The PDK used here is ASAP7 with modified .lib files: the timing, capacitance and power values were changed, while the .lef, .gds and wire RC files are unchanged. All results below are for the modified .lib, and differ from what the original PDK gives.

## src/rtl/dsadc_mod_counter_if.sv

```systemverilog
// Control/status bundle for dsadc_mod_counter; master drives controls, slave is the counter.
interface dsadc_mod_counter_if #(
   parameter int unsigned WIDTH = 4
);
   logic             enb;
   logic             cin;
   logic             dir;
   logic             clr;
   logic             load;
   logic [WIDTH-1:0] load_val;
   logic             term_wr;
   logic [WIDTH-1:0] term_val;
   logic             cap;
   logic [WIDTH-1:0] q;
   logic             at_max;
   logic             cout;
   logic             wrap;
   logic             ovf;
   logic [WIDTH-1:0] q_cap;
   logic             cap_vld;

   modport master (
      output enb, cin, dir, clr, load, load_val, term_wr, term_val, cap,
      input  q, at_max, cout, wrap, ovf, q_cap, cap_vld
   );

   modport slave (
      input  enb, cin, dir, clr, load, load_val, term_wr, term_val, cap,
      output q, at_max, cout, wrap, ovf, q_cap, cap_vld
   );
endinterface

```

## src/rtl/dsadc_mod_counter.sv

```systemverilog
// Up/down modulus counter with programmable terminal, clear/load, carry cascade,
// sticky overflow and a capture register for the DSADC integrate/de-integrate timing path.
module dsadc_mod_counter #(
   parameter int unsigned WIDTH     = 4,
   parameter int unsigned MAX_COUNT = 10
) (
   input  logic                 clk,
   input  logic                 rst_s_n,
   dsadc_mod_counter_if.slave   bus
);

   if ((MAX_COUNT < 2) || (longint'(MAX_COUNT) > (64'd1 << WIDTH))) begin : g_bad_max_count
      $error("dsadc_mod_counter: MAX_COUNT out of range 2..2**WIDTH");
   end

   localparam logic [WIDTH-1:0] TERM_RST = WIDTH'(MAX_COUNT - 1);

   logic [WIDTH-1:0] cnt_q,   cnt_d;
   logic [WIDTH-1:0] term_q,  term_d;
   logic [WIDTH-1:0] qcap_q,  qcap_d;
   logic             wrap_q,  wrap_d;
   logic             ovf_q,   ovf_d;
   logic             capv_q,  capv_d;
   logic             step;
   logic             at_max;

   assign step   = bus.enb & bus.cin;
   assign at_max = bus.dir ? (cnt_q == '0) : (cnt_q >= term_q);

   always_comb begin
      cnt_d  = cnt_q;
      wrap_d = 1'b0;
      ovf_d  = ovf_q;
      term_d = bus.term_wr ? bus.term_val : term_q;
      qcap_d = bus.cap ? cnt_q : qcap_q;
      capv_d = bus.cap;
      if (bus.clr) begin
         cnt_d = '0;
         ovf_d = 1'b0;
      end else if (bus.load) begin
         cnt_d = bus.load_val;
      end else if (step) begin
         // at_max uses the pre-write terminal, so a same-cycle term_wr only affects later steps
         if (at_max) begin
            cnt_d  = bus.dir ? term_q : '0;
            wrap_d = 1'b1;
            ovf_d  = 1'b1;
         end else begin
            cnt_d = bus.dir ? cnt_q - 1'b1 : cnt_q + 1'b1;
         end
      end
   end

   always_ff @(posedge clk or negedge rst_s_n) begin
      if (!rst_s_n) begin
         cnt_q  <= '0;
         term_q <= TERM_RST;
         qcap_q <= '0;
         wrap_q <= 1'b0;
         ovf_q  <= 1'b0;
         capv_q <= 1'b0;
      end else begin
         cnt_q  <= cnt_d;
         term_q <= term_d;
         qcap_q <= qcap_d;
         wrap_q <= wrap_d;
         ovf_q  <= ovf_d;
         capv_q <= capv_d;
      end
   end

   assign bus.q       = cnt_q;
   assign bus.at_max  = at_max;
   assign bus.cout    = at_max & step;
   assign bus.wrap    = wrap_q;
   assign bus.ovf     = ovf_q;
   assign bus.q_cap   = qcap_q;
   assign bus.cap_vld = capv_q;

endmodule
```

## src/flat_wrapper.sv

```systemverilog
// flat-port wrapper written by rule: the top's interface ports become plain ports
module dsadc_mod_counter_flat 
#(
   parameter int unsigned WIDTH     = 4,
   parameter int unsigned MAX_COUNT = 10
)
  (clk, rst_s_n, bus_enb, bus_cin, bus_dir, bus_clr, bus_load, bus_load_val, bus_term_wr, bus_term_val, bus_cap, bus_q, bus_at_max, bus_cout, bus_wrap, bus_ovf, bus_q_cap, bus_cap_vld);
  dsadc_mod_counter_if #(.WIDTH(WIDTH)) bus_i ();
  input  logic clk;
  input  logic rst_s_n;
  input wire logic [$bits(bus_i.enb)-1:0] bus_enb;
  input wire logic [$bits(bus_i.cin)-1:0] bus_cin;
  input wire logic [$bits(bus_i.dir)-1:0] bus_dir;
  input wire logic [$bits(bus_i.clr)-1:0] bus_clr;
  input wire logic [$bits(bus_i.load)-1:0] bus_load;
  input wire logic [$bits(bus_i.load_val)-1:0] bus_load_val;
  input wire logic [$bits(bus_i.term_wr)-1:0] bus_term_wr;
  input wire logic [$bits(bus_i.term_val)-1:0] bus_term_val;
  input wire logic [$bits(bus_i.cap)-1:0] bus_cap;
  output wire logic [$bits(bus_i.q)-1:0] bus_q;
  output wire logic [$bits(bus_i.at_max)-1:0] bus_at_max;
  output wire logic [$bits(bus_i.cout)-1:0] bus_cout;
  output wire logic [$bits(bus_i.wrap)-1:0] bus_wrap;
  output wire logic [$bits(bus_i.ovf)-1:0] bus_ovf;
  output wire logic [$bits(bus_i.q_cap)-1:0] bus_q_cap;
  output wire logic [$bits(bus_i.cap_vld)-1:0] bus_cap_vld;
  assign bus_i.enb = bus_enb;
  assign bus_i.cin = bus_cin;
  assign bus_i.dir = bus_dir;
  assign bus_i.clr = bus_clr;
  assign bus_i.load = bus_load;
  assign bus_i.load_val = bus_load_val;
  assign bus_i.term_wr = bus_term_wr;
  assign bus_i.term_val = bus_term_val;
  assign bus_i.cap = bus_cap;
  assign bus_q = bus_i.q;
  assign bus_at_max = bus_i.at_max;
  assign bus_cout = bus_i.cout;
  assign bus_wrap = bus_i.wrap;
  assign bus_ovf = bus_i.ovf;
  assign bus_q_cap = bus_i.q_cap;
  assign bus_cap_vld = bus_i.cap_vld;
  dsadc_mod_counter #(.WIDTH(WIDTH), .MAX_COUNT(MAX_COUNT)) u_core (.clk(clk), .rst_s_n(rst_s_n), .bus(bus_i));
endmodule
```

## config.mk

```make
export PLATFORM = asap7
export DESIGN_NAME = dsadc_mod_counter_flat
export DESIGN_NICKNAME = d
export VERILOG_FILES = /design/src/rtl/dsadc_mod_counter_if.sv /design/src/rtl/dsadc_mod_counter.sv /design/src/flat_wrapper.sv
export SDC_FILE = /design/constraint.sdc
export NUM_CORES = 1
export LEC_CHECK = 0
export BUFFER_PORTS_ARGS = -buffer_cell BUFx2_ASAP7_75t_R
export CELL_PAD_IN_SITES_DETAIL_PLACEMENT = 0
export CELL_PAD_IN_SITES_GLOBAL_PLACEMENT = 1
export CORE_UTILIZATION = 44
export CORNER = TC
export DETAILED_ROUTE_END_ITERATION = 10
export PLACE_DENSITY_LB_ADDON = 0.1
export SKIP_LAST_GASP = 1
export SYNTH_ARGS = -nofsm -noshare
export SYNTH_HDL_FRONTEND = slang
export SYNTH_SLANG_ARGS = --single-unit
export TC_NLDM_LIB_FILES = /design/modified/asap7sc7p5t_AO_RVT_TT_nldm_211120.lib /design/modified/asap7sc7p5t_INVBUF_RVT_TT_nldm_220122.lib /design/modified/asap7sc7p5t_OA_RVT_TT_nldm_211120.lib /design/modified/asap7sc7p5t_SIMPLE_RVT_TT_nldm_211120.lib /design/modified/asap7sc7p5t_SEQ_RVT_TT_nldm_220123.lib
```

## constraint.sdc

```tcl
# times in ps, capacitances in fF
create_clock -name clk -period 460 [get_ports clk]
set_input_delay 115 -clock clk [delete_from_list [all_inputs] [get_ports clk]]
set_output_delay 115 -clock clk [all_outputs]
set_load 2 [all_outputs]
```

## asap7_excerpts/config.mk

```make
# Some lines of asap7/config.mk
# The design's config.mk overrides what is set with ?=.
export DONT_USE_CELLS          = *x1p*_ASAP7* *xp*_ASAP7*
export DONT_USE_CELLS          += SDF* ICG*
export PLACE_DENSITY ?= 0.60
export MIN_ROUTING_LAYER       ?= M2
export MIN_CLK_ROUTING_LAYER   ?= M4
export MAX_ROUTING_LAYER       ?= M7
```

## asap7_excerpts/tech.lef

```lef
# Some lines of asap7/lef/asap7_tech_1x_201209.lef
LAYER M1
  TYPE ROUTING ;
  DIRECTION VERTICAL ;
  PITCH 0.036 ;
  WIDTH 0.018 ;
END M1
LAYER M2
  TYPE ROUTING ;
  DIRECTION HORIZONTAL ;
  WIDTH 0.018 ;
  PITCH 0.045 0.036 ;
END M2
LAYER M3
  TYPE ROUTING ;
  DIRECTION VERTICAL ;
  PITCH 0.036 ;
  WIDTH 0.018 ;
END M3
LAYER M4
  TYPE ROUTING ;
  DIRECTION HORIZONTAL ;
  PITCH 0.048 ;
  WIDTH 0.024 ;
END M4
LAYER M5
  TYPE ROUTING ;
  DIRECTION VERTICAL ;
  PITCH 0.048 ;
  WIDTH 0.024 ;
END M5
LAYER M6
  TYPE ROUTING ;
  DIRECTION HORIZONTAL ;
  PITCH 0.064 ;
  WIDTH 0.032 ;
END M6
LAYER M7
  TYPE ROUTING ;
  DIRECTION VERTICAL ;
  PITCH 0.064 ;
  WIDTH 0.032 ;
  TYPE ROUTING ;
  DIRECTION VERTICAL ;
END M7
# Some lines of asap7/lef/asap7sc7p5t_28_R_1x_220121a.lef
SITE asap7sc7p5t
  CLASS CORE ;
  SIZE 0.054 BY 0.270 ;
END asap7sc7p5t
```

## asap7_excerpts/setRC.tcl

```tcl
# Some lines of asap7/setRC.tcl
# Resistance in kohm and capacitance in fF, per um of wire. Final timing uses extracted values instead.
set_layer_rc -layer M2 -resistance 4.62311E-02 -capacitance 1.84542E-01
set_layer_rc -layer M3 -resistance 3.63251E-02 -capacitance 1.53955E-01
set_layer_rc -layer M4 -resistance 2.03083E-02 -capacitance 1.89434E-01
set_layer_rc -layer M5 -resistance 1.93005E-02 -capacitance 1.71593E-01
set_layer_rc -layer M6 -resistance 1.18619E-02 -capacitance 1.76146E-01
set_layer_rc -layer M7 -resistance 1.25311E-02 -capacitance 1.47030E-01
set_wire_rc -signal -resistance 3.23151E-02 -capacitance 1.73323E-01
set_wire_rc -clock -resistance 5.13971E-02 -capacitance 1.44549E-01
```

## asap7_excerpts/modified/cells.lib

```liberty
/* modified .lib (not the original values) */
/* An excerpt, not the whole library; the values are the modified ones that the flow read. It holds,
   for a selection of cell families, the type with the most total area after synthesis of the first
   run. It also covers part of the worst setup path after layout of the first run. Delay tables are
   given for some arcs of that path, cut to the rows and columns near its slews and loads. Of an
   arc's conditions, only those that set its delay on the path are kept. The other tables are
   samples, cut to their first index points. All files have the units and conditions of the first.
   Everything else is left out. */
/* /design/modified/asap7sc7p5t_AO_RVT_TT_nldm_211120.lib (modified) */
library (asap7sc7p5t_AO_RVT_TT_nldm_211120) {
  delay_model : table_lookup;
  capacitive_load_unit (1,ff);
  leakage_power_unit : "1pW";
  time_unit : "1ps";
  voltage_unit : "1V";
  nom_voltage : 0.7;
  lu_table_template (delay_template_7x7_x1) {
    variable_1 : input_net_transition;
    variable_2 : total_output_net_capacitance;
  }
  power_lut_template (power_template_7x7_x1) {
    variable_1 : input_transition_time;
    variable_2 : total_output_net_capacitance;
  }
  cell (AO21x1_ASAP7_75t_R) {
    area : 0.08748;
    leakage_power () {
      value : 94.6397;
    }
    pin (Y) {
      direction : output;
      function : "(A1 * A2) + (B)";
      timing () {
        related_pin : "A1";
        timing_sense : positive_unate;
        timing_type : combinational;
        cell_rise (delay_template_7x7_x1) {
          index_1 ("5, 10, 20");
          index_2 ("0.72, 1.44");
          values ( \
            "13.7994, 16.5078", \
            "14.7163, 17.4234", \
            "16.4006, 19.1106" \
          );
        }
      }
      internal_power () {
        related_pin : "B";
        when : "(!A1 * !A2)";
        rise_power (power_template_7x7_x1) {
          index_1 ("5, 10");
          index_2 ("0.72, 1.44");
          values ( \
            "0.110168, 0.114587", \
            "0.105634, 0.109803" \
          );
        }
      }
    }
    pin (A1) {
      direction : input;
      capacitance : 0.494862;
    }
    pin (A2) {
      direction : input;
      capacitance : 0.507318;
    }
    pin (B) {
      direction : input;
      capacitance : 0.507956;
    }
  }
}
/* /design/modified/asap7sc7p5t_INVBUF_RVT_TT_nldm_220122.lib (modified) */
library (asap7sc7p5t_INVBUF_RVT_TT_nldm_211120) {
  lu_table_template (delay_template_7x7_x1) {
    variable_1 : input_net_transition;
    variable_2 : total_output_net_capacitance;
  }
  cell (BUFx2_ASAP7_75t_R) {
    area : 0.0729;
    pin (Y) {
      direction : output;
      function : "A";
      timing () {
        related_pin : "A";
        timing_sense : positive_unate;
        timing_type : combinational;
        cell_rise (delay_template_7x7_x1) {
          index_1 ("5, 10");
          index_2 ("1.44, 2.88");
          values ( \
            "19.8814, 23.7739", \
            "21.9683, 25.779" \
          );
        }
      }
    }
    pin (A) {
      direction : input;
      capacitance : 0.475508;
    }
  }
  cell (BUFx6f_ASAP7_75t_R) {
    area : 0.1458;
    leakage_power () {
      value : 401.087;
    }
    pin (Y) {
      direction : output;
      function : "A";
    }
    pin (A) {
      direction : input;
      capacitance : 1.07055;
    }
  }
  cell (INVx1_ASAP7_75t_R) {
    area : 0.04374;
    leakage_power () {
      value : 30.6953;
    }
    pin (Y) {
      direction : output;
      function : "!A";
    }
    pin (A) {
      direction : input;
      capacitance : 0.502142;
    }
  }
  cell (INVx3_ASAP7_75t_R) {
    area : 0.0729;
    pin (Y) {
      direction : output;
      function : "!A";
      timing () {
        related_pin : "A";
        timing_sense : negative_unate;
        timing_type : combinational;
        cell_fall (delay_template_7x7_x1) {
          index_1 ("20, 40, 80");
          index_2 ("1.44, 2.88");
          values ( \
            "10.7342, 14.0644", \
            "13.954, 18.5883", \
            "18.0192, 24.4797" \
          );
        }
      }
    }
    pin (A) {
      direction : input;
      capacitance : 1.43116;
    }
  }
  cell (INVx6_ASAP7_75t_R) {
    area : 0.11664;
    pin (Y) {
      direction : output;
      function : "!A";
      timing () {
        related_pin : "A";
        timing_sense : negative_unate;
        timing_type : combinational;
        cell_rise (delay_template_7x7_x1) {
          index_1 ("5, 10, 20");
          index_2 ("5.76, 11.52");
          values ( \
            "9.81901, 14.8518", \
            "12.2051, 17.1958", \
            "16.2437, 21.9855" \
          );
        }
      }
    }
    pin (A) {
      direction : input;
      capacitance : 2.82078;
    }
  }
}
/* /design/modified/asap7sc7p5t_OA_RVT_TT_nldm_211120.lib (modified) */
library (asap7sc7p5t_OA_RVT_TT_nldm_211120) {
  lu_table_template (delay_template_7x7_x1) {
    variable_1 : input_net_transition;
    variable_2 : total_output_net_capacitance;
  }
  cell (OA21x2_ASAP7_75t_R) {
    area : 0.10206;
    leakage_power () {
      value : 174.266;
    }
    pin (Y) {
      direction : output;
      function : "(A1 * B) + (A2 * B)";
    }
    pin (A1) {
      direction : input;
      capacitance : 0.610152;
    }
    pin (A2) {
      direction : input;
      capacitance : 0.64338;
    }
    pin (B) {
      direction : input;
      capacitance : 0.629919;
    }
  }
  cell (OA31x2_ASAP7_75t_R) {
    area : 0.2187;
    pin (Y) {
      direction : output;
      function : "(A1 * B1) + (A2 * B1) + (A3 * B1)";
      timing () {
        related_pin : "B1";
        timing_sense : positive_unate;
        timing_type : combinational;
        when : "(A1 * !A2 * !A3)";
        cell_fall (delay_template_7x7_x1) {
          index_1 ("5, 10, 20");
          index_2 ("1.44, 2.88, 5.76");
          values ( \
            "30.231, 34.9532, 42.2818", \
            "32.0889, 36.808, 44.137", \
            "36.4053, 41.1079, 48.4417" \
          );
        }
      }
    }
    pin (A1) {
      direction : input;
      capacitance : 0.969932;
    }
    pin (A2) {
      direction : input;
      capacitance : 0.974949;
    }
    pin (A3) {
      direction : input;
      capacitance : 1.17;
    }
    pin (B1) {
      direction : input;
      capacitance : 0.55198;
    }
  }
}
/* /design/modified/asap7sc7p5t_SIMPLE_RVT_TT_nldm_211120.lib (modified) */
library (asap7sc7p5t_SIMPLE_RVT_TT_nldm_211120) {
  lu_table_template (delay_template_7x7_x1) {
    variable_1 : input_net_transition;
    variable_2 : total_output_net_capacitance;
  }
  power_lut_template (power_template_7x7_x1) {
    variable_1 : input_transition_time;
    variable_2 : total_output_net_capacitance;
  }
  cell (AND2x2_ASAP7_75t_R) {
    area : 0.08748;
    leakage_power () {
      value : 142.297;
    }
    pin (Y) {
      direction : output;
      function : "(A * B)";
      timing () {
        related_pin : "A";
        timing_sense : positive_unate;
        timing_type : combinational;
        cell_rise (delay_template_7x7_x1) {
          index_1 ("10, 20");
          index_2 ("1.44, 2.88");
          values ( \
            "22.3038, 26.1636", \
            "24.7981, 28.6513" \
          );
        }
      }
    }
    pin (A) {
      direction : input;
      capacitance : 0.579991;
    }
    pin (B) {
      direction : input;
      capacitance : 0.631586;
    }
  }
  cell (AND2x4_ASAP7_75t_R) {
    area : 0.1458;
    pin (Y) {
      direction : output;
      function : "(A * B)";
      timing () {
        related_pin : "B";
        timing_sense : positive_unate;
        timing_type : combinational;
        cell_fall (delay_template_7x7_x1) {
          index_1 ("10, 20, 40");
          index_2 ("2.88, 5.76");
          values ( \
            "21.3498, 24.6298", \
            "25.2363, 28.5092", \
            "32.0044, 35.3452" \
          );
        }
      }
    }
    pin (A) {
      direction : input;
      capacitance : 1.22738;
    }
    pin (B) {
      direction : input;
      capacitance : 1.1837;
    }
  }
  cell (FAx1_ASAP7_75t_R) {
    area : 0.20412;
    leakage_power () {
      value : 248.261;
    }
    pin (CON) {
      direction : output;
      function : "(!A * !B) + (!A * !CI) + (!B * !CI)";
      timing () {
        related_pin : "A";
        timing_sense : negative_unate;
        timing_type : combinational;
        cell_rise (delay_template_7x7_x1) {
          index_1 ("5, 10, 20");
          index_2 ("0.72, 1.44, 2.88");
          values ( \
            "22.7323, 29.4007, 42.6646", \
            "24.6258, 31.3579, 44.6055", \
            "28.014, 34.7377, 48.0381" \
          );
        }
      }
    }
    pin (SN) {
      direction : output;
      function : "(A * B * !CI) + (A * !B * CI) + (!A * B * CI) + (!A * !B * !CI)";
    }
    pin (A) {
      direction : input;
      capacitance : 1.79042;
    }
    pin (B) {
      direction : input;
      capacitance : 1.95678;
    }
    pin (CI) {
      direction : input;
      capacitance : 1.46457;
    }
  }
  cell (NAND2x1_ASAP7_75t_R) {
    area : 0.08748;
    leakage_power () {
      value : 79.3749;
    }
    pin (Y) {
      direction : output;
      function : "(!A) + (!B)";
      timing () {
        related_pin : "A";
        timing_sense : negative_unate;
        timing_type : combinational;
        cell_rise (delay_template_7x7_x1) {
          index_1 ("5, 10");
          index_2 ("0.72, 1.44");
          values ( \
            "9.44316, 12.1406", \
            "11.0042, 13.7901" \
          );
        }
      }
    }
    pin (A) {
      direction : input;
      capacitance : 0.871361;
    }
    pin (B) {
      direction : input;
      capacitance : 0.871491;
    }
  }
  cell (NOR2x1_ASAP7_75t_R) {
    area : 0.08748;
    leakage_power () {
      value : 90.2691;
    }
    pin (Y) {
      direction : output;
      function : "(!A * !B)";
      timing () {
        related_pin : "A";
        timing_sense : negative_unate;
        timing_type : combinational;
        cell_rise (delay_template_7x7_x1) {
          index_1 ("5, 10");
          index_2 ("0.72, 1.44, 2.88");
          values ( \
            "8.54645, 11.13, 16.2197", \
            "9.93105, 12.535, 17.6512" \
          );
        }
      }
      internal_power () {
        related_pin : "B";
        rise_power (power_template_7x7_x1) {
          index_1 ("5, 10");
          index_2 ("0.72, 1.44");
          values ( \
            "0.152814, 0.155809", \
            "0.14797, 0.152578" \
          );
        }
      }
    }
    pin (A) {
      direction : input;
      capacitance : 1.04141;
    }
    pin (B) {
      direction : input;
      capacitance : 1.05787;
    }
  }
  cell (OR3x1_ASAP7_75t_R) {
    area : 0.08748;
    leakage_power () {
      value : 113.604;
    }
    pin (Y) {
      direction : output;
      function : "(A) + (B) + (C)";
      timing () {
        related_pin : "A";
        timing_sense : positive_unate;
        timing_type : combinational;
        cell_rise (delay_template_7x7_x1) {
          index_1 ("5, 10, 20");
          index_2 ("0.72, 1.44, 2.88");
          values ( \
            "10.3777, 12.7647, 17.3009", \
            "11.6847, 14.0672, 18.6106", \
            "13.9272, 16.3155, 20.8639" \
          );
        }
      }
    }
    pin (A) {
      direction : input;
      capacitance : 0.573764;
    }
    pin (B) {
      direction : input;
      capacitance : 0.53647;
    }
    pin (C) {
      direction : input;
      capacitance : 0.536748;
    }
  }
  cell (TIEHIx1_ASAP7_75t_R) {
    area : 0.04374;
    leakage_power () {
      value : 0.499795;
    }
    pin (H) {
      direction : output;
      function : "1";
    }
  }
  cell (XNOR2x2_ASAP7_75t_R) {
    area : 0.16038;
    leakage_power () {
      value : 219.979;
    }
    pin (Y) {
      direction : output;
      function : "(A * B) + (!A * !B)";
      timing () {
        related_pin : "A";
        timing_sense : positive_unate;
        timing_type : combinational;
        when : "B";
        cell_rise (delay_template_7x7_x1) {
          index_1 ("5, 10");
          index_2 ("1.44, 2.88");
          values ( \
            "18.769, 21.9366", \
            "19.7586, 22.9258" \
          );
        }
      }
    }
    pin (A) {
      direction : input;
      capacitance : 0.797577;
    }
    pin (B) {
      direction : input;
      capacitance : 0.771085;
    }
  }
}
/* /design/modified/asap7sc7p5t_SEQ_RVT_TT_nldm_220123.lib (modified) */
library (asap7sc7p5t_SEQ_RVT_TT_nldm_220123) {
  lu_table_template (delay_template_7x7) {
    variable_1 : input_net_transition;
    variable_2 : total_output_net_capacitance;
  }
  power_lut_template (passive_power_template_7x1) {
    variable_1 : input_transition_time;
  }
  cell (DFFASRHQNx1_ASAP7_75t_R) {
    area : 0.37908;
    leakage_power () {
      value : 282.784;
    }
    pin (QN) {
      direction : output;
      function : "IQN";
      timing () {
        related_pin : "CLK";
        timing_sense : non_unate;
        timing_type : rising_edge;
        cell_rise (delay_template_7x7) {
          index_1 ("10, 20, 40, 80");
          index_2 ("2.88, 5.76, 11.52, 23.04");
          values ( \
            "57.3881, 69.521, 90.4006, 129.963", \
            "60.2808, 72.4094, 93.3066, 132.735", \
            "65.0745, 77.2066, 98.083, 137.646", \
            "71.8706, 84.0026, 104.894, 144.432" \
          );
        }
      }
    }
    pin (CLK) {
      direction : input;
      capacitance : 0.416609;
      internal_power () {
        when : "(!D * !RESETN * !SETN * !QN)";
        rise_power (passive_power_template_7x1) {
          index_1 ("5, 10");
          values ( \
            "0.162879, 0.161106" \
          );
        }
      }
    }
    pin (D) {
      direction : input;
      capacitance : 0.505511;
    }
    pin (RESETN) {
      direction : input;
      capacitance : 0.665811;
    }
    pin (SETN) {
      direction : input;
      capacitance : 0.971505;
    }
    ff (IQN,IQNN) {
      clear : "!SETN";
      clocked_on : "CLK";
      next_state : "!D";
      preset : "!RESETN";
    }
  }
}
```

# results with the modified .lib
# ---- After elaboration in Yosys (flattened, before gate mapping)
# Index checks and enable logic that the tools add are counted.
dict set report word_totals {
  reg_bits 15
  in_bits 17
  output_inout_bits 13
}
dict set report classes {
  n_addsub 2
  n_lt_le_gt_ge 1
  eq_ne 1
  mux 15
  n_bitwise 2
  n_reduce_logical 5
}
# cell n
set ops {}
lappend ops {{4-bit two-way mux} 6}
lappend ops {{1-bit two-way mux} 9}
lappend ops {{4-bit by 1-bit adder with 4-bit output, second input constant} 1}
lappend ops {{4-bit greater-or-equal comparator} 1}
lappend ops {{4-bit zero test} 1}
lappend ops {{2-bit nonzero test} 2}
lappend ops {{4-bit by 1-bit subtractor with 4-bit output, second input constant} 1}
lappend ops {{3-bit AND reduction} 1}
lappend ops {{3-bit nonzero test} 1}
lappend ops {{1-bit AND} 2}
lappend ops {{2-bit != test, second input constant} 1}

# ---- Depth between registers and ports, before layout
# Gate-level depths: netlist of the first run.
dict set report logic_depth {
  word_depth 6
  ltp_mapped 8
  ltp_nobuf 6
}

# ---- Least setup slack after synthesis of the first run
# No wires, ideal clock.
dict set report synth_path {
  path_kind {input to output}
  startpoint {input port bus_dir}
  endpoint {output port bus_cout}
  arrival_time_ps 285.1
  path_slack_ps 59.9
  path_stages 7
  n_path_buf 1
  cell_sequence {BUFx6f > AND5x2 > INVx3 > OA31x2 > AND2x4 > INVx6 > AND2x2}
}
dict set report synth_via {
  elab_chain_len 2
}
# item line_no
set synth_lines {}
lappend synth_lines {{start: declaration} flat_wrapper.sv:13} ;# input wire logic [$bits(bus_i.dir)-1:0] bus_dir;
lappend synth_lines {{1-bit two-way mux} dsadc_mod_counter.sv:28} ;# assign at_max = bus.dir ? (cnt_q == '0) : (cnt_q >= term_q);
lappend synth_lines {{via bus_at_max} flat_wrapper.sv:21} ;# output wire logic [$bits(bus_i.at_max)-1:0] bus_at_max;
lappend synth_lines {{1-bit AND} dsadc_mod_counter.sv:74} ;# assign bus.cout = at_max & step;
lappend synth_lines {{end: declaration} flat_wrapper.sv:22} ;# output wire logic [$bits(bus_i.cout)-1:0] bus_cout;
# The timed path passes the listed nets, and every way through them passes these cells.

# ---- Final worst setup path of the first run
dict set report layout_path {
  startpoint {register u_core.cnt_q[1], in the netlist u_core.bus.q[1]}
  endpoint {output port bus_cout}
}
dict set report layout_via {
  elab_chain_len 3
  word_cells_on_any_way 4
  cone_classes {order compare: 1; mux: 1; bitwise: 1; reduce/logical: 1}
}
# item line_no
set layout_lines {}
lappend layout_lines {{start: declaration} dsadc_mod_counter.sv:18} ;# logic [WIDTH-1:0] cnt_q, cnt_d;
lappend layout_lines {{start signal: assignment} dsadc_mod_counter.sv:63} ;# cnt_q <= cnt_d;
lappend layout_lines {{4-bit greater-or-equal comparator / 4-bit zero test (equally long branches)} dsadc_mod_counter.sv:28}
lappend layout_lines {{1-bit two-way mux (*)} dsadc_mod_counter.sv:28}
lappend layout_lines {{1-bit AND (*)} dsadc_mod_counter.sv:74}
# Mark *: on every way between the ends. The rest lies on a longest branch, timed or not.

# ---- Cells and area after synthesis of the first run, for the excerpt's cell types
# cell_type n area_um2
set synth_cells_by_type {}
lappend synth_cells_by_type {DFFASRHQNx1 15 5.686}
lappend synth_cells_by_type {AO21x1 12 1.050}
lappend synth_cells_by_type {NOR2x1 11 0.962}
lappend synth_cells_by_type {OA21x2 9 0.919}
lappend synth_cells_by_type {BUFx6f 6 0.875}
lappend synth_cells_by_type {INVx1 15 0.656}
lappend synth_cells_by_type {AND2x2 7 0.612}
lappend synth_cells_by_type {XNOR2x2 3 0.481}
lappend synth_cells_by_type {NAND2x1 4 0.350}
lappend synth_cells_by_type {OA31x2 1 0.219}
lappend synth_cells_by_type {FAx1 1 0.204}
lappend synth_cells_by_type {AND2x4 1 0.146}
lappend synth_cells_by_type {BUFx2 2 0.146}
lappend synth_cells_by_type {INVx6 1 0.117}
lappend synth_cells_by_type {OR3x1 1 0.087}
lappend synth_cells_by_type {INVx3 1 0.073}
lappend synth_cells_by_type {TIEHIx1 1 0.044}
lappend synth_cells_by_type {{types not in the excerpt (10)} 16 2.012}
lappend synth_cells_by_type {{all cells} 107 14.638}

# ---- Cell delays on the worst setup path of the routed design of the first run
# With extracted wires. A load is pins plus wire; the timer also models wire resistance, so a delay can differ from the table's value at that load.
dict set report layout_path_start {
  path_kind {register to output}
  launch_clk_at_ps 48.8
}
# cell_type pins edge_in_out input_wire_delay_ps in_slew_ps fanout load_cap_fF arc_delay_ps
set layout_arcs {}
lappend layout_arcs {DFFASRHQNx1 {CLK to QN} {rise to rise} 0.0 29.1 9 9.20 86.2}
lappend layout_arcs {AND5x2 {C to Y} {rise to rise} 1.7 83.2 4 3.57 60.1}
lappend layout_arcs {INVx3 {A to Y} {rise to fall} 0.5 28.9 2 1.77 13.0}
lappend layout_arcs {OA31x2 {B1 to Y} {fall to fall} 0.1 13.9 1 1.30 33.3}
lappend layout_arcs {AND2x4 {B to Y} {fall to fall} 0.1 14.5 5 5.31 25.5}
lappend layout_arcs {INVx6 {A to Y} {fall to rise} 1.0 15.9 4 2.48 11.5}
lappend layout_arcs {AND2x2 {A to Y} {rise to rise} 0.1 10.5 1 0.55 20.1}
lappend layout_arcs {BUFx2 {A to Y} {rise to rise} 0.0 8.6 1 2.14 23.2}
dict set report layout_path_end {
  arrival_time_ps 325.2
  required_ps 345.0
  path_slack_ps 19.8
}

# results with the modified .lib
==> out/metrics.sh, run 1 <==
INITIAL_CORE_UTIL_PCT=45.1
FLOORPLAN.ROWS=21
POWER_LEAKAGE_nW=10.7
FINALWIRELENGTH_UM=244
CP_MAX_FO=9
DRC=0
TIMING.CRITICAL_PATH.ARRIVAL_PS=325
CTS_HOLD_BUF=0
PLACE.PORT_BUFFERS=29
NNETSFINAL=165
INSTANCES_NO_FILL=188
DP.CELLS=184
CTS.PATH.MAX_BUFFERS=2
SYNTH.YOSYS.SEQ_AREA_SHARE_PCT=38.8
CP.REQUIRED_PS=345
VIAS_PER_CELL=5.16
GLOBAL_ROUTE.OVERFLOW_TOTAL=0
HOLDPATHSTAGES=2
MAX-CAP-VIOLATIONS=0
TIMING_MAX_TRANSITION_VIOLATIONS_FINAL=0
ROUTED_WIRE_LENGTH_PER_INSTANCE_UM=1.30
POST_CTS_RESIZE_COUNT=0
CTS_BUF_COUNT=3
FIRST_PASS_ITERS=3
DRIVE_GT1_SHARE_PCT=46.6
GR-USAGE-ALL-LAYERS_PCT=5.47
COUNT_OF_CELL_TYPES_IN_THE_NETLIST=27
INSERTEDDIODECOUNT=0
CPLARGESTDELAYFAMILY='simple AND/OR/NAND/NOR gates'
CORE-AREA_UM2=32.5
SYNTH_AREA_PER_CELL_UM2=0.137
PLACEMENT.SETUP.WORST_SLACK_PS=33.2
CRITPATHLAUNCHTYPE='flip-flop'
RSZ0062_AT_GRT='false'
CTS_TREE='built'
SYNTH_TOP_AREA_CELL='DFFASRHQNx1'
WORST_SLEW_PIN_SLEW_PS=83.2
REPORT.FINAL.SETUP_VIOL=0
SYNTH_AREA_UM2=14.6
PATH_CELLS='AND5x2, INVx3, OA31x2, AND2x4, INVx6, AND2x2, BUFx2'
NETLIST.AREA_LEADER.SHARE_PCT=38.8
TIMING.SETUP.TNS_PS=0
GRT_START_MAX_NET_PINS=16
CTS_NUM_SINKS=15
WIRE_LENGTH_OF_THE_FIRST_GLOBAL_ROUTING_PASS_UM=418
WORSTPATHBUFFERINVERTERCOUNT=3
POSTSYNTHCELLCOUNT=107
FIN_WORST_SKEW_PS=2.91
TOTAL_POWER_mW=0.0883
DETAIL-ROUTE-ANTENNA-NETS=0
MIN-DELAY-PATH-CLASS='flip-flop to flip-flop'
VIAS=970
VDD_IR_DROP_MAX_mV=2.23
TIMING.HOLD.WORST_ENDPOINT='u_core.bus.ovf'
REG2REG_TO='u_core.bus.wrap'
MIN-DELAY-START='u_core.bus.ovf'
FMAXACHIEVABLE_MHz=2270
DRT-INITIAL-DRC-COUNT=44
POWER_DENSITY_NORMALIZED_TO_CELL_AREA_mW_PER_MM2=4950
CRITPATHKIND='flip-flop to primary output'
POSTSYNTHREGISTERBITS=15
FINAL_CRITICAL_PATH_SETUP_SLACK_PS=19.8
GP_CONGESTION=0.488
CRIT-REG2REG-LAUNCH='u_core.bus.q[1]'
FINAL.HOLD.WORST_SLACK_PS=60.2
SYNTHESIS.YOSYS.WARNINGS=1
CRITICAL_PATH.SLOWEST_CELL='DFFASRHQNx1'
POST_CTS.REPAIR.SETUP_BUFFERS=0
DIE_HEIGHT_UM=7.77
PERIOD_MINUS_SLACK_PS=440
DIE_WIDTH_UM=7.77
CLOCK_TREE.ROOT_CELL='BUFx2'
CLKLATENCYLATEPIN_PS=49
REGTOREGSETUPSLACK_PS=185
DETAILED_PLACE_HPWL_UM=201
WORST_SETUP_HOLD_PATH_CLK_SLEW_PS=29
MIN_PERIOD_OVER_PERIOD_PCT=95.7
VIA_COUNT_OF_THE_FIRST_GLOBAL_ROUTING_PASS=1025
FLOW.AREA_GROWTH_FROM_SYNTHESIS_PCT=22.0
TOP_LEVEL_PORTS=30
HOLD_VIOL_FINAL=0
CP-END-KIND='primary output'
DIE_AREA_UM2=60.3
NETLIST_TOP_CELLS_AREA='DFFASRHQNx1 39%, AO21x1 7.2%, NOR2x1 6.6%'
WORST_SLEW_MARGIN_REL_PCT=74.0
CRITICAL_PATH.MAX_STAGE_DELAY_PS=86
RUN_STATUS='completed'
R2R_CELLS=6
CTS_HTREE_LEVELS=1
## power breakdown
part	switching [mW]	internal (mW)	leakage, nW
Sequential	0.00717	0.0216	2.46
Clock	0.0113	0.00643	0.267
Combinational	0.0213	0.0205	8.00
## layout make-up
cell class	count	area, µm²
fillers	180	14.6
multi-input cells	62	6.75
flip-flops and latches	15	5.69
repair buffers	31	2.29
well taps	42	1.22
inverters	19	0.962
tie cells	15	0.656
clock buffers	4	0.292
## layer usage
| layer | GRT usage, % | wire, µm |
|---|---|---|
| M2 | 10.2 | 81 |
| M3 | 11.6 | 122 |
| M4 | 2.10 | 21 |
| M5 | 2.83 | 19 |
| M6 | 0 | 0 |
| M7 | 0 | 0 |
## through the flow
stage               area, µm²  util (%)
finish                   17.9      55.0
global route             17.9      55.0
CTS                      17.9      55.0
detailed placement       17.6      54.1
global placement         17.6      54.1
floorplan                15.3         -
## tightest hold or removal path, delay by kind of cell (launching register included)
| kind | cells | cell delay [ps] |
|---|---|---|
| flip-flops | 1 | 48 |
| buffers and inverters | 1 | 11 |
| AO/OA/AOI/OAI | 1 | 17 |
## placed cells by master, fill, tap and decap left out, drive strengths merged
master / count
AO221: 3
OA21: 9
XOR2: 1
TIEHI: 15
AND5: 1
INV: 19
DFFASRHQN: 15
NOR2: 11
OA211: 2
FA: 1
AND2: 8
AND3: 1
AND4: 1
OAI21: 2
OR3: 1
BUF: 35
AO21: 12
OA31: 1
XNOR2: 3
NAND2: 4
AO32: 1
## synth_stat cells
master       number
AND2x2            7
AND2x4            1
AND3x2            1
AND4x1            1
AND5x2            1
AO21x1           12
AO221x2           3
AO32x1            1
BUFx2             2
BUFx3             2
BUFx6f            6
DFFASRHQNx1      15
FAx1              1
INVx1            15
INVx2             2
INVx3             1
INVx6             1
NAND2x1           4
NOR2x1           11
OA211x2           2
OA21x2            9
OA31x2            1
OAI21x1           2
OR3x1             1
TIEHIx1           1
XNOR2x2           3
XOR2x2            1
## kinds of logic after synthesis
| kind of cell | Yosys count | share of synthesized area, % |
|---|---|---|
| buf+inv | 29 | 14.7 |
| fa+ha+maj | 1 | 1.39 |
| flops | 15 | 38.8 |
| compound gates | 30 | 22.2 |
| simple gates | 27 | 18.1 |
| xor+xnor | 4 | 4.38 |
| other cells | 1 | 0.299 |
## worst max path at each step
stage                         start        to  slack (ps)  cells after the start
floorplan                   bus_dir  bus_cout          60                      7
global placement            bus_dir  bus_cout          34                      8
detailed placement          bus_dir  bus_cout          33                      8
CTS                 u_core.bus.q[1]  bus_cout          18                      7
global route        u_core.bus.q[1]  bus_cout           7                      7
finish              u_core.bus.q[1]  bus_cout          20                      7
## sequential cells by signal (all words and copies together), names as in the netlist
name	count
u_core.bus.q	4
u_core.bus.q_cap	4
u_core.term_q	4
u_core.bus.cap_vld	1
u_core.bus.ovf	1
u_core.bus.wrap	1
Note: power is estimated with default switching activity, not from simulation.
==> run 2, diff against run 1 <==
--- a/config.mk
+++ b/config.mk
@@ -11,7 +11,7 @@
 export CORE_UTILIZATION = 44
 export CORNER = TC
 export DETAILED_ROUTE_END_ITERATION = 10
-export PLACE_DENSITY_LB_ADDON = 0.1
+export PLACE_DENSITY = 0.9
 export SKIP_LAST_GASP = 1
 export SYNTH_ARGS = -nofsm -noshare
 export SYNTH_HDL_FRONTEND = slang
==> constraint.sdc (replaced) <==
# times in ps, capacitances in fF
create_clock -name clk -period 460 [get_ports clk]
set_input_delay 115 -clock clk [delete_from_list [all_inputs] [get_ports clk]]
set_output_delay 115 -clock clk [all_outputs]
set_load 1 [all_outputs]
# results with the modified .lib
==> run 2 against run 1 <==
Wire length down 0.41%. Cell area down 0.49%. Flip-flop and latch count unchanged. Setup slack better by 0.83 ps. Critical path depth unchanged. Global-route usage about the same. Fmax up 0.19%. Sequential share of layout area up 0.16 points. Cell count down 0.53%. Hold slack worse by 0.78 ps. Combinational power down 4.8%. Critical path type unchanged. Largest power group unchanged. Highest routed layer unchanged.
==> out/metrics.sh, run 2 (synthesis results as in run 1) <==
PATH_CELLS='AND5x2, INVx3, OA31x2, AND2x4, INVx6, AND2x2, BUFx2'
WL_M3_UM=123
PLACE.PORT_BUFFERS=29
TIMING.SETUP.TNS_PS=0
VIAS_PER_CELL=5.24
DRT-INITIAL-DRC-COUNT=23
DIE_AREA_UM2=60.3
VIA_COUNT_OF_THE_FIRST_GLOBAL_ROUTING_PASS=1020
POWER_DENSITY_NORMALIZED_TO_CELL_AREA_mW_PER_MM2=4870
CTS.PATH.MAX_BUFFERS=2
MIN_PERIOD_OVER_PERIOD_PCT=95.5
HIGHEST_LAYER='M5'
MAX-CAP-VIOLATIONS=0
DETAIL-ROUTE-ANTENNA-NETS=0
MIN-DELAY-PATH-CLASS='flip-flop to flip-flop'
RSZ0062_AT_GRT='false'
DETAILED_PLACE_HPWL_UM=206
ROUTED_WIRE_LENGTH_PER_INSTANCE_UM=1.30
WORST_SLEW_PIN_SLEW_PS=86.3
DRC=0
CPLARGESTDELAYFAMILY='simple AND/OR/NAND/NOR gates'
RUN_STATUS='completed'
CTS_HTREE_LEVELS=1
CTS_NUM_SINKS=15
DIE_WIDTH_UM=7.77
TOP_LEVEL_PORTS=30
CTS_BUF_COUNT=3
TIMING.CRITICAL_PATH.ARRIVAL_PS=324
MOST_FREQUENT_CELLS_IN_THE_LAYOUT='33 x BUFx2, 15 x INVx1, 15 x DFFASRHQNx1, 15 x TIEHIx1, 12 x AO21x1'
CRITICAL_PATH.MAX_STAGE_DELAY_PS=87
CTS_TREE='built'
FMAXACHIEVABLE_MHz=2280
POST_CTS.REPAIR.SETUP_BUFFERS=0
INITIAL_CORE_UTIL_PCT=45.1
DIE_HEIGHT_UM=7.77
INSTANCES_NO_FILL=187
CRITPATHKIND='flip-flop to primary output'
CLKLATENCYLATEPIN_PS=49
FLOORPLAN.ROWS=21
CP-END-KIND='primary output'
FINAL.HOLD.WORST_SLACK_PS=59.4
VIAS=979
CRITICAL_PATH.SLOWEST_CELL='DFFASRHQNx1'
GRT_START_MAX_NET_PINS=16
INSERTEDDIODECOUNT=0
FLOW.AREA_GROWTH_FROM_SYNTHESIS_PCT=21.4
FIRST_PASS_ITERS=3
FIN_WORST_SKEW_PS=3.30
CLOCK_TREE.ROOT_CELL='BUFx2'
REPORT.FINAL.SETUP_VIOL=0
CP.REQUIRED_PS=345
CTS_HOLD_BUF=0
FINALWIRELENGTH_UM=243
PERIOD_MINUS_SLACK_PS=439
NNETSFINAL=164
WORST_SETUP_HOLD_PATH_CLK_SLEW_PS=29
WORST_SLEW_MARGIN_REL_PCT=73.0
WORSTPATHBUFFERINVERTERCOUNT=3
VDD_IR_DROP_MAX_mV=2.29
CRITPATHLAUNCHTYPE='flip-flop'
WIRE_LENGTH_OF_THE_FIRST_GLOBAL_ROUTING_PASS_UM=425
POST_CTS_RESIZE_COUNT=0
HOLD_VIOL_FINAL=0
DP.CELLS=183
CORE-AREA_UM2=32.5
CP_MAX_FO=9
M4_WIRELENGTH_UM=24
DRIVE_GT1_SHARE_PCT=46.2
TIMING_MAX_TRANSITION_VIOLATIONS_FINAL=0
POWER_LEAKAGE_nW=10.6
GLOBAL_ROUTE.OVERFLOW_TOTAL=0
GP_CONGESTION=0.499
M2WIRELENGTH_UM=80
GR-USAGE-ALL-LAYERS_PCT=5.52
MOSTFREQUENTLAYOUTCELL='BUFx2'
==> run 2: cell count changes in the layout (fill, tap and decap cells not counted) <==
cell	previous run	this run
BUFx3	2	1
==> run 2: worst min-delay path, cell delays in order (launching register included) <==
cell	delay (ps)
DFFASRHQNx1	47
INVx1	11
AO32x1	17
==> run 2: layout make-up <==
cell class	instances	area [µm²]
Clock buffer	4	0.292
Tap cell	42	1.22
Sequential cell	15	5.69
Fill cell	184	14.7
Timing Repair Buffer	30	2.20
Multi-Input combinational cell	62	6.75
Tie cell	15	0.656
Inverter	19	0.962
==> run 2: path summary, 6_finish.rpt <==
kind | endpoint | slack (ps) | cells after the start | from
max in group asynchronous | u_core.term_q[0] | 347 | 1 | rst_s_n
min | u_core.bus.ovf | 59 | 2 | u_core.bus.ovf
max | bus_cout | 21 | 7 | u_core.bus.q[1]
max reg2reg | u_core.bus.wrap | 187 | 6 | u_core.bus.q[1]
min in group asynchronous | u_core.bus.q_cap[1] | 74 | 1 | rst_s_n
min reg2reg | u_core.bus.ovf | 59 | 2 | u_core.bus.ovf
==> run 2: per-stage QoR <==
step	area [µm²]	utilization (%)	power (mW)	worst slack, ps
final	17.8	54.8	0.0865	20.6
after global routing	17.8	54.8	0.0911	10.8
after CTS	17.8	54.8	0.0873	21.6
after detailed placement	17.5	53.9	0.0696	24.4
after global placement	17.5	53.9	0.0691	27.7
after floorplan	15.3	-	0.0642	63.9
==> run 2: per-layer routing <==
metal	up-vias	GRT usage, %
M1	397	-
M2	507	10.2
M3	54	12.1
M4	21	2.45
M5	0	2.18
M6	0	0
M7	-	0
==> run 2: where the power goes <==
| group | internal, mW | switching, mW |
|---|---|---|
| combinational | 0.0204 | 0.0194 |
| sequential | 0.0216 | 0.00717 |
| clock | 0.00643 | 0.0114 |
| total | 0.0484 | 0.0380 |
==> run 3, diff against run 2 <==
--- a/config.mk
+++ b/config.mk
@@ -12,6 +12,7 @@
 export CORNER = TC
 export DETAILED_ROUTE_END_ITERATION = 10
 export PLACE_DENSITY = 0.9
+export REMOVE_ABC_BUFFERS = 1
 export SKIP_LAST_GASP = 1
 export SYNTH_ARGS = -nofsm -noshare
 export SYNTH_HDL_FRONTEND = slang
# results with the modified .lib
==> run 3 against run 2 <==
Sequential power increased by 2%. Utilization shrank 0.27 points. Largest power group unchanged. Cell count down 0.53%. Largest cell class unchanged. Setup slack better by 4.5 ps. Cell area decreased by 0.49%. Combinational power down 3%.
==> out/metrics.sh, run 3 (synthesis results as in run 1) <==
DRC=0
POWER_LEAKAGE_nW=10.5
WORST_SETUP_PATH_STARTPOINT='u_core.bus.q[0]'
CELL_AREA_AFTER_PLACEMENT_UM2=17.4
CRITICAL_PATH.SLOWEST_CELL='DFFASRHQNx1'
M2WIRELENGTH_UM=84
VDD_IR_DROP_MAX_mV=2.43
GRT_START_MAX_NET_PINS=16
SW_FRAC_OF_TOTAL_PCT=43.6
INSTANCES_NO_FILL=186
CTS.PATH.MAX_BUFFERS=2
PWR-SHARE-COMB_PCT=45.3
MOST_FREQUENT_CELLS_IN_THE_LAYOUT='33 x BUFx2, 15 x INVx1, 15 x DFFASRHQNx1, 15 x TIEHIx1, 12 x AO21x1'
NNETSFINAL=163
CTS_BUF_COUNT=3
FMAXACHIEVABLE_MHz=2300
CORE-AREA_UM2=32.5
DIE_AREA_UM2=60.3
MIN_PERIOD_OVER_PERIOD_PCT=94.5
FLOORPLAN.ROWS=21
INSERTEDDIODECOUNT=0
GP_CONGESTION=0.496
TIMING_MAX_TRANSITION_VIOLATIONS_FINAL=0
TOP_LEVEL_PORTS=30
FIRST_PASS_ITERS=3
TIMING.CRITICAL_PATH.ARRIVAL_PS=320
VIAS_PER_CELL=5.16
CRIT-REG2REG-LAUNCH='u_core.bus.q[1]'
FINALWIRELENGTH_UM=240
M4_WIRELENGTH_UM=21
REPORT.FINAL.SETUP_VIOL=0
P_INT_mW=0.0481
RSZ0062_AT_GRT='false'
DRT-INITIAL-DRC-COUNT=24
GR-USAGE-ALL-LAYERS_PCT=5.47
PERIOD_MINUS_SLACK_PS=435
CP_MAX_FO=9
MIN-DELAY-PATH-CLASS='flip-flop to flip-flop'
DP.CELLS=182
CTS_HOLD_BUF=0
CP-END-KIND='primary output'
VIAS=959
CLKLATENCYLATEPIN_PS=48
WL_M3_UM=115
DIE_WIDTH_UM=7.77
CRITPATHLAUNCHTYPE='flip-flop'
MIN-DELAY-START='u_core.bus.ovf'
WORST_SLEW_PIN_SLEW_PS=86.0
DIE_HEIGHT_UM=7.77
MOSTFREQUENTLAYOUTCELL='BUFx2'
MAX-CAP-VIOLATIONS=0
PLACE.PORT_BUFFERS=29
WORST_SLEW_MARGIN_REL_PCT=73.1
POST_CTS.REPAIR.SETUP_BUFFERS=0
CRITICAL_PATH.MAX_STAGE_DELAY_PS=87
POST_CTS_RESIZE_COUNT=0
CTS_HTREE_LEVELS=1
CLOCK_POWER_SHARE_PCT=20.2
GLOBAL_ROUTE.OVERFLOW_TOTAL=0
CP.REQUIRED_PS=345
POWER_DENSITY_NORMALIZED_TO_CELL_AREA_mW_PER_MM2=4820
CPLARGESTDELAYFAMILY='simple AND/OR/NAND/NOR gates'
FLOW.AREA_GROWTH_FROM_SYNTHESIS_PCT=20.8
VIA_COUNT_OF_THE_FIRST_GLOBAL_ROUTING_PASS=967
PATH_CELLS='AND5x2, INVx3, OA31x2, AND2x4, INVx6, AND2x2, BUFx2'
HOLD_VIOL_FINAL=0
SW_POWER_mW=0.0371
DRIVE_GT1_SHARE_PCT=45.8
INITIAL_CORE_UTIL_PCT=45.1
CTS_NUM_SINKS=15
WIRE_LENGTH_OF_THE_FIRST_GLOBAL_ROUTING_PASS_UM=412
DETAIL-ROUTE-ANTENNA-NETS=0
DESIGN_AREA_UM2=17.7
CRITPATHKIND='flip-flop to primary output'
RUN_STATUS='completed'
WORST_SETUP_HOLD_PATH_CLK_SLEW_PS=28
SEQ_POWER_SHARE_PCT=34.5
CLOCK_TREE.ROOT_CELL='BUFx2'
DETAILED_PLACE_HPWL_UM=199
TIMING.SETUP.TNS_PS=0
CTS_TREE='built'
FIN_WORST_SKEW_PS=3.28
ROUTED_WIRE_LENGTH_PER_INSTANCE_UM=1.29
WORSTPATHBUFFERINVERTERCOUNT=3
-- run 3: changes by cell type in the layout (fill, tap and decap cells not counted) --
| cell | delta |
|---|---|
| BUFx3 | -1 |
-- run 3: metal layers --
| metal | track usage, % | part of all wire [%] |
|---|---|---|
| M7 | 0 | 0 |
| M6 | 0 | 0 |
| M3 | 11.3 | 48 |
| M4 | 2.10 | 8.8 |
| M5 | 3.27 | 7.1 |
| M2 | 10.3 | 35 |
-- run 3: final cells by class --
class	instances	area [µm²]
Tie cell	15	0.656
Tap cell	42	1.22
Clock buffer	4	0.292
Fill cell	205	14.8
Timing Repair Buffer	29	2.11
Multi-Input combinational cell	62	6.75
Sequential cell	15	5.69
Inverter	19	0.962
-- run 3: through the flow --
step	util (%)	hold slack, ps	setup WS (ps)	total power [mW]
floorplan	-	60.9	83.4	0.0578
global placement	53.6	61.4	29.2	0.0685
detailed placement	53.6	62.3	27.1	0.0690
CTS	54.5	61.0	23.8	0.0862
global route	54.5	63.9	15.1	0.0895
finish	54.5	60.2	25.1	0.0852
-- run 3: worst register-to-register path: cells and delay by family, from the launching register on --
kind	cells	stage delay [ps]
simple gates	3	114
flops	1	85
compound gates	1	33
buf+inv	2	25
-- run 3: path summary, 6_finish.rpt --
path / end / slack [ps] / depth (start not counted)
max: bus_cout / 25 / 7
min: u_core.bus.ovf / 60 / 2
max reg2reg: u_core.bus.wrap / 190 / 6
min reg2reg: u_core.bus.ovf / 60 / 2
max in group asynchronous: u_core.term_q[0] / 345 / 1
min in group asynchronous: u_core.bus.wrap / 76 / 1
-- run 3: power groups by stage --
stage                     clock, mW  sequential (mW)  combinational, mW
after floorplan                   0           0.0288             0.0289
after global placement            0           0.0300             0.0385
after detailed placement          0           0.0300             0.0389
after CTS                    0.0177           0.0295             0.0391
after global routing         0.0185           0.0300             0.0410
final                        0.0172           0.0294             0.0386
